## config.mk

```make
export PLATFORM = asap7
export DESIGN_NAME = vreq_burst_sched
export DESIGN_NICKNAME = d
export VERILOG_FILES = /design/src/rtl/vreq_burst_sched.sv
export SDC_FILE = /design/constraint.sdc
export NUM_CORES = 1
export LEC_CHECK = 0
export BUFFER_PORTS_ARGS = -buffer_cell BUFx4_ASAP7_75t_R
export CAP_MARGIN = 20
export CORE_AREA = 1 1 21 11.3
export CORNER = WC
export CTS_CLUSTER_SIZE = 10
export DETAILED_ROUTE_END_ITERATION = 7
export DIE_AREA = 0 0 22 12.3
export PLACE_DENSITY_LB_ADDON = 0.1
export SYNTH_ARGS = -nofsm -noshare
export SYNTH_HDL_FRONTEND = slang
export SYNTH_SLANG_ARGS = --single-unit
export TNS_END_PERCENT = 50
```

## constraint.sdc

```tcl
# times in ps, capacitances in fF
create_clock -name clk -period 429 [get_ports clk]
set_input_delay 85.8 -clock clk [delete_from_list [all_inputs] [get_ports clk]]
set_output_delay 85.8 -clock clk [all_outputs]
set_load 3 [all_outputs]
```

## src/rtl/vreq_burst_sched.sv

```systemverilog
// Burst-aware round-robin scheduler: locks one downstream valid/ready port to a requester per burst.
// Optional stalled-owner timeout is compiled in with `define VREQ_SCHED_TIMEOUT_EN.
module vreq_burst_sched #(
  parameter int NUM_REQ      = 4,
  parameter int DATA_W       = 64,
  parameter int BURST_MAX    = 4,
  parameter int IDLE_TIMEOUT = 16
) (
  input  logic                       clk,
  input  logic                       reset,
  input  logic [NUM_REQ-1:0]         req_valid,
  input  logic [NUM_REQ-1:0]         req_last,
  input  logic [NUM_REQ*DATA_W-1:0]  req_data,
  output logic [NUM_REQ-1:0]         req_ready,
  output logic                       out_valid,
  output logic [DATA_W-1:0]          out_data,
  output logic [$clog2(NUM_REQ)-1:0] out_src,
  output logic                       out_last,
  input  logic                       out_ready,
  output logic                       busy
);

  localparam int SRC_W = $clog2(NUM_REQ);
  localparam int CNT_W = $clog2(BURST_MAX + 1);
  localparam logic [CNT_W-1:0] CAP_LAST = CNT_W'(BURST_MAX - 1);

  localparam logic [0:0] ST_IDLE = 1'b0;
  localparam logic [0:0] ST_LOCK = 1'b1;

  if (NUM_REQ < 2 || BURST_MAX < 1 || IDLE_TIMEOUT < 1) begin : g_bad_param
    $error("vreq_burst_sched: NUM_REQ>=2, BURST_MAX>=1 and IDLE_TIMEOUT>=1 are required");
  end

  logic [0:0]        state;
  logic [SRC_W-1:0]  owner;
  logic [SRC_W-1:0]  rr_ptr;
  logic [SRC_W-1:0]  pick;
  logic [SRC_W-1:0]  owner_next;
  logic [CNT_W-1:0]  beat_cnt;
  logic [DATA_W-1:0] owner_data;
  logic              pick_valid;
  logic              slot_free;
  logic              accept;
  logic              beat_last;
  logic              timeout_hit;
  logic              release_lock;

  // The output register can take a new beat when empty or draining this cycle.
  assign slot_free    = !out_valid || out_ready;
  assign accept       = (state == ST_LOCK) && slot_free && req_valid[owner];
  assign beat_last    = req_last[owner] || (beat_cnt == CAP_LAST);
  assign release_lock = (accept && beat_last) || timeout_hit;
  assign busy         = (state == ST_LOCK);
  assign owner_next   = (owner == SRC_W'(NUM_REQ - 1)) ? '0 : owner + 1'b1;

  // Round-robin search: scanning offsets downward lets the closest set bit at/after rr_ptr win.
  always_comb begin
    logic [SRC_W-1:0] idx;
    // NOTE: every always_comb output gets a default first so no path infers a latch.
    pick       = '0;
    pick_valid = 1'b0;
    idx        = '0;
    for (int k = NUM_REQ - 1; k >= 0; k--) begin
      idx = SRC_W'((int'(rr_ptr) + k) % NUM_REQ);
      if (req_valid[idx]) begin
        pick       = idx;
        pick_valid = 1'b1;
      end
    end
  end

  always_comb begin
    owner_data = '0;
    for (int i = 0; i < NUM_REQ; i++) begin
      if (owner == SRC_W'(i)) owner_data = req_data[i*DATA_W +: DATA_W];
    end
  end

  always_comb begin
    req_ready = '0;
    if (state == ST_LOCK && slot_free) req_ready[owner] = 1'b1;
  end

  always_ff @(posedge clk or negedge reset) begin
    if (!reset) begin
      state     <= ST_IDLE;
      owner     <= '0;
      rr_ptr    <= '0;
      beat_cnt  <= '0;
      out_valid <= 1'b0;
      out_data  <= '0;
      out_src   <= '0;
      out_last  <= 1'b0;
    end else begin
      // NOTE: non-blocking assignments so every register samples pre-edge values.
      if (accept) begin
        out_valid <= 1'b1;
        out_data  <= owner_data;
        out_src   <= owner;
        out_last  <= beat_last;
      end else if (out_ready) begin
        out_valid <= 1'b0;
      end

      case (state)
        ST_IDLE: begin
          if (pick_valid) begin
            owner    <= pick;
            beat_cnt <= '0;
            state    <= ST_LOCK;
          end
        end
        default: begin
          if (accept) beat_cnt <= beat_cnt + 1'b1;
          if (release_lock) begin
            state  <= ST_IDLE;
            rr_ptr <= owner_next;
          end
        end
      endcase
    end
  end

`ifdef VREQ_SCHED_TIMEOUT_EN
  localparam int IDLE_W = $clog2(IDLE_TIMEOUT + 1);
  logic [IDLE_W-1:0] idle_cnt;

  // Fires on the cycle whose idle increment would reach IDLE_TIMEOUT; the aborted burst gets no out_last.
  assign timeout_hit = (state == ST_LOCK) && !req_valid[owner] &&
                       (idle_cnt == IDLE_W'(IDLE_TIMEOUT - 1));

  always_ff @(posedge clk or negedge reset) begin
    if (!reset) begin
      idle_cnt <= '0;
    end else if (state != ST_LOCK || accept || timeout_hit) begin
      idle_cnt <= '0;
    end else if (!req_valid[owner]) begin
      idle_cnt <= idle_cnt + 1'b1;
    end
  end
`else
  assign timeout_hit = 1'b0;
`endif

endmodule
```

==> run summary, run 1 <==
aggregate routed wire length: 2760 um
Setup crit start kind: flip-flop
vias in the first global route: 7,780
synth unique cells: 26
Final WS setup: -41.7 ps
Worst setup startpoint: owner[0]
register area: 28.8 um2
Die Area: 271 um2
Reg2Reg Launch Point: owner[0]
Tmin final: 471 ps
largest net degree at the start of global routing: 36
Die X: 22 um
Core ar.: 199 um2
post-route insts no fill: 1,234
synth warn: 1
Port Buffers: 339
min-delay worst type: in2async
CP max-delay cell: DFFASRHQNx1
Seq/Total Area, Yosys: 34.1%
Min Hold Slack: 4.55 ps
area grow syn2layout: 53.8%
antenna-violating nets left: 0
slowest cell delay on critical path: 111 ps
status: finished with violations
Crit path required time: 517 ps
Skew-Pair Late Insertion Delay: 96 ps
Worst Skew: 7.48 ps
drc violations: 0
fill count: 1,140
initial core utilization: 42.4%
share of cells above drive strength 1: 60.4%
unrepaired setup endpoints after global routing: yes
clk sinks: 76
area leader, netlist: DFFASRHQNx1
critical-path maximum fanout: 5
commonest cells in the netlist: AO21x1, AND2x2, INVx1
Die Y: 12.3 um
Top Ports: 340
GPL Wtd Cong: 0.560
critical path cell sequence: BUFx6f, BUFx2, NAND2x1, OA211x2, OR3x2, BUFx3, AO22x1, AO32x1
Tcrit/Tclk final: 110%
Finish-stage setup viols: 76
first-pass GRT wire length: 4070 um
Setup CP Type: reg2reg
design area: 130 um2
mapped cell area: 84.4 um2
# rows: 37
Peak VDD IR: 4.36 mV
antenna cell count: 0
hold_buf cts: 0
Syn Inst Count: 729
Clock H-tree levels: 3
max_cap viols: 0
root buf cell: BUFx4
Synth area leaders: DFFASRHQNx1, AO21x1, AND2x2
ys async rst share: 100%
TritonCTS buffer count: 9
Worst slew margin: 54.8%
#FFs+latches synth: 76
PD cells: 12,700 nW/um2
Clock Pin Slew Worst Setup and Hold Paths: 39 ps
final hold violations: 0
dpl hpwl: 2020 um
top-count cell post-synth: AO21x1
Via Count: 8,490
nets@finish: 1,422
gr usage total: 12.0%
Top FF cell, synth: DFFASRHQNx1
failing checks: setup timing
share of the synthesized area in the top cell type: 34.1%
Clock Path Buffers: 2
max-slew violation count: 0
gr ovfl total: 0
footprint of the multi-input gates: 47.5 um2
Detailed Route Iter0 Violations: 184
total placed cells including tap cells: 1,191
CP Capture Type: flip-flop
Static Leak: 1620 nW
Avg Inst Size Synth: 0.116 um2
Setup TNS: -2255 ps
placed cell areas: 123 um2
Worst EP arrival: 559 ps
Via density: 6.88
worst slew pin tran: 144 ps
fmax: 2.12 GHz
Routed wire per std cell: 2.24 um
drt pass-1 iters: 3
CTS tree: done
-- worst max-delay path: cells and delay by family, from the launching register on --
family,cells,cell delay [ps]
simple gates,2,86
compound gates,3,149
buf+inv,3,115
flops,1,111
-- repair_timing --
action | 4_1_cts | 5_1_grt
cloned | 5 | 3
setup buffers | 15 | 4
endpoints found under the setup margin | 68 | 78
resized for setup | 44 | 13
pin swaps | 2 | 20
-- registers in the layout (all words and copies together), names as in the netlist --
register,flops
out_last,1
busy,1
out_valid,1
out_data,64
rr_ptr,2
owner,2
out_src,2
beat_cnt,3
-- metrics by stage --
stage | setup slack, ps | util (%) | total power [mW]
5_1_grt | -49.8 | 65.2 | 1.70
3_3_place_gp | -15.2 | 62.0 | 1.42
3_5_place_dp | -20.8 | 62.0 | 1.42
2_1_floorplan | 0.723 | - | 1.15
6_report | -41.7 | 65.2 | 1.64
4_1_cts | -37.9 | 64.7 | 1.62
-- worst paths after layout --
kind,slack (ps),cells after the start,endpoint
max in group asynchronous,279,2,out_data[27]
worst max register to register,-42,8,beat_cnt[1]
worst max-delay path,-42,8,beat_cnt[1]
min in group clk,60,4,out_valid
worst min-delay path,5,1,out_data[53]
worst min register to register,87,1,beat_cnt[2]
-- power by group --
| group | switching [mW] | internal [mW] | total [mW] |
|---|---|---|---|
| Combinational | 0.528 | 0.670 | 1.20 |
| Sequential | 0.0289 | 0.288 | 0.317 |
| Clock | 0.0587 | 0.0675 | 0.126 |
-- logic make-up after synthesis --
family | Yosys count | share of synthesized area [%]
xor+xnor | 1 | 0.190
flops | 76 | 34.1
compound gates | 286 | 32.7
simple gates | 221 | 23.0
other cells | 1 | 0.0518
buf+inv | 144 | 9.93
-- layout make-up --
| class | instances | share of cell area [%] |
|---|---|---|
| repair buffers | 402 | 32.5 |
| multi-input cells | 508 | 36.6 |
| clock buffers | 15 | 1.51 |
| flip-flops and latches | 76 | 22.2 |
| inverters | 82 | 2.88 |
| clock inverters | 1 | 0.0786 |
| tie cells | 76 | 2.56 |
| well taps | 74 | 1.66 |
-- metal layers --
metal	GRT usage (%)	up-vias	routed length, um
M2	29.1	4346	1060
M6	0	0	0
M1	-	3198	-
M3	18.5	733	1020
M7	0	-	0
M4	7.21	213	465
M5	5.13	0	214
-- cells in the final DEF, fill, tap and decap left out, types with 8 or more instances in the layout --
cell type | netlist | layout
AND2x2 | 131 | 130
AO21x1 | 197 | 197
BUFx2 | 51 | 27
BUFx3 | 9 | 8
BUFx4 | 0 | 348
BUFx6f | 1 | 17
DFFASRHQNx1 | 76 | 76
INVx1 | 80 | 79
NAND2x1 | 11 | 10
OA211x2 | 69 | 69
OA21x2 | 9 | 9
OR2x2 | 65 | 65
TIEHIx1 | 1 | 76
Power figures use the tool's default switching activity.
==> run 2, diff against run 1 <==
- BUFFER_PORTS_ARGS: -buffer_cell BUFx4_ASAP7_75t_R -> -buffer_cell BUFx2_ASAP7_75t_R
- GPL_TIMING_DRIVEN: default -> 0
==> run 2 against run 1 <==
Net effect: the flow still finishes with violations (setup timing); clock skew about the same; first-iteration DRC count down 21%; sequential share of layout area up 1.5 points; critical path type unchanged.
==> run summary, run 2 (synthesis results as in run 1) <==
status: finished with violations
failing checks: setup timing
Via Count: 8,556
Internal: 968 uW
Clock Pin Slew Worst Setup and Hold Paths: 37 ps
antenna-violating nets left: 0
largest registers: out_data: 64 flops, beat_cnt: 3 flops
dpl hpwl: 2220 um
root buf cell: BUFx4
clk sinks: 76
min-delay worst type: in2async
area grow syn2layout: 43.8%
Flop pwr share: 19.6%
Via density: 6.79
Die X: 22 um
# rows: 37
worst slew pin tran: 135 ps
Setup CP Type: reg2reg
Die Y: 12.3 um
drt pass-1 iters: 4
GPL Wtd Cong: 0.567
fmax: 2.03 GHz
Crit path max-delay family: buffers and inverters
Clock H-tree levels: 3
first-pass GRT wire length: 4080 um
Largest register FFs: 64
Tot Pwr: 1.60 mW
CP Capture Type: flip-flop
aggregate routed wire length: 2790 um
Worst EP arrival: 554 ps
antenna cell count: 0
largest reg by FF count: out_data
share of cells above drive strength 1: 61.2%
Tcrit/Tclk final: 115%
Worst Skew: 7.53 ps
max-slew violation count: 0
PD cells: 13,200 nW/um2
Net Sw Frac: 39.4%
final core utilization: 61.0%
placed cell areas: 115 um2
Core ar.: 199 um2
Port Buffers: 339
TritonCTS buffer count: 9
vias in the first global route: 7,900
critical-path maximum fanout: 10
Clock Path Buffers: 2
final hold violations: 0
Top Ports: 340
Worst slew margin: 57.8%
CP most frequent cell: BUFx6f
CTS tree: done
design area: 121 um2
gr ovfl total: 0
max_cap viols: 0
Reg2Reg Launch Point: owner[0]
Worst Setup EP: rr_ptr[0]
Setup TNS: -3979 ps
Tmin final: 492 ps
unrepaired setup endpoints after global routing: yes
Worst setup startpoint: owner[0]
drc violations: 0
Final WS setup: -62.7 ps
P_sw: 631 uW
Routed wire per std cell: 2.21 um
largest net degree at the start of global routing: 33
Levels on crit path: 9
Peak VDD IR: 3.80 mV
buffers and inverters on the worst path: 5
FF-to-FF setup slack: -63 ps
initial core utilization: 42.4%
Comb power frac: 73.4%
Die Area: 271 um2
Setup crit start kind: flip-flop
Min Hold Slack: 5.18 ps
commonest cells after routing, fill and taps aside: BUFx2, AO21x1, AND2x2, INVx1
hold_buf cts: 0
worst reg-to-reg path cell count: 9
Skew-Pair Late Insertion Delay: 94 ps
capturing point of the worst reg2reg path: rr_ptr[0]
gr usage total: 12.0%
Crit path required time: 491 ps
Finish-stage setup viols: 78
critical path cell sequence: BUFx3, BUFx6f, BUFx3, OA211x2, OR3x1, BUFx6f, BUFx6f, OR3x1, OAI21x1
nets@finish: 1,450
CP max-delay cell: DFFASRHQNx1
Detailed Route Iter0 Violations: 146
Clock power frac: 7.0%
most common cell after layout, fill and taps aside: BUFx2
Static Leak: 1380 nW
slowest cell delay on critical path: 101 ps
## run 2: what timing repair did
item                       CTS  global route
cloned                       0             4
setup endpoints to repair   77            78
resized for setup           39            24
setup buffers               12            11
pin swaps                    3             3
## run 2: area by class of cell
type / count / area, um2
Tap cell: 74 / 2.16
Fill cell: 1245 / 77.7
Timing Repair Buffer: 367 / 27.6
Buffer: 62 / 6.40
Clock buffer: 15 / 1.75
Tie cell: 76 / 3.32
Multi-Input combinational cell: 509 / 47.6
Sequential cell: 76 / 28.8
Inverter: 82 / 3.65
## run 2: worst min-delay path by stage
stage	slack (ps)	endpoint	cells after the start	from
finish	5	out_data[61]	1	reset
CTS	6	out_data[61]	1	reset
global route	0.3	out_data[61]	1	reset
global placement	86	beat_cnt[2]	1	beat_cnt[2]
floorplan	58	beat_cnt[0]	0	reset
detailed placement	86	beat_cnt[2]	1	beat_cnt[2]
## run 2: through the flow
| step | setup slack (ps) | instances |
|---|---|---|
| 3_5_place_dp | -61.0 | 1219 |
| 5_1_grt | -70.4 | 1261 |
| 3_3_place_gp | -60.9 | 1217 |
| 4_1_cts | -67.1 | 1246 |
| 6_report | -62.7 | 1261 |
| 2_1_floorplan | 0.723 | 804 |
## run 2: routing by layer
layer  vias to the layer above  GRT usage (%)  wire, um
M1                        3253              -         -
M2                        4326           29.5      1090
M3                         753           18.4      1000
M4                         224           6.97       478
M5                           0           5.19       217
M6                           0              0         0
M7                           -              0         0
## run 2: power by group through the flow
stage | Combinational (mW) | Clock [mW] | Sequential (mW)
floorplan | 0.832 | 0 | 0.317
global placement | 1.07 | 0 | 0.319
detailed placement | 1.07 | 0 | 0.320
CTS | 1.13 | 0.113 | 0.315
global route | 1.23 | 0.118 | 0.318
finish | 1.17 | 0.112 | 0.314
## run 2: worst reg2reg max path: cells and delay by family, from the launching register on
family          cells  stage delay (ps)
simple gates        2              104
buf+inv             5              179
flops               1              101
compound gates      2               76
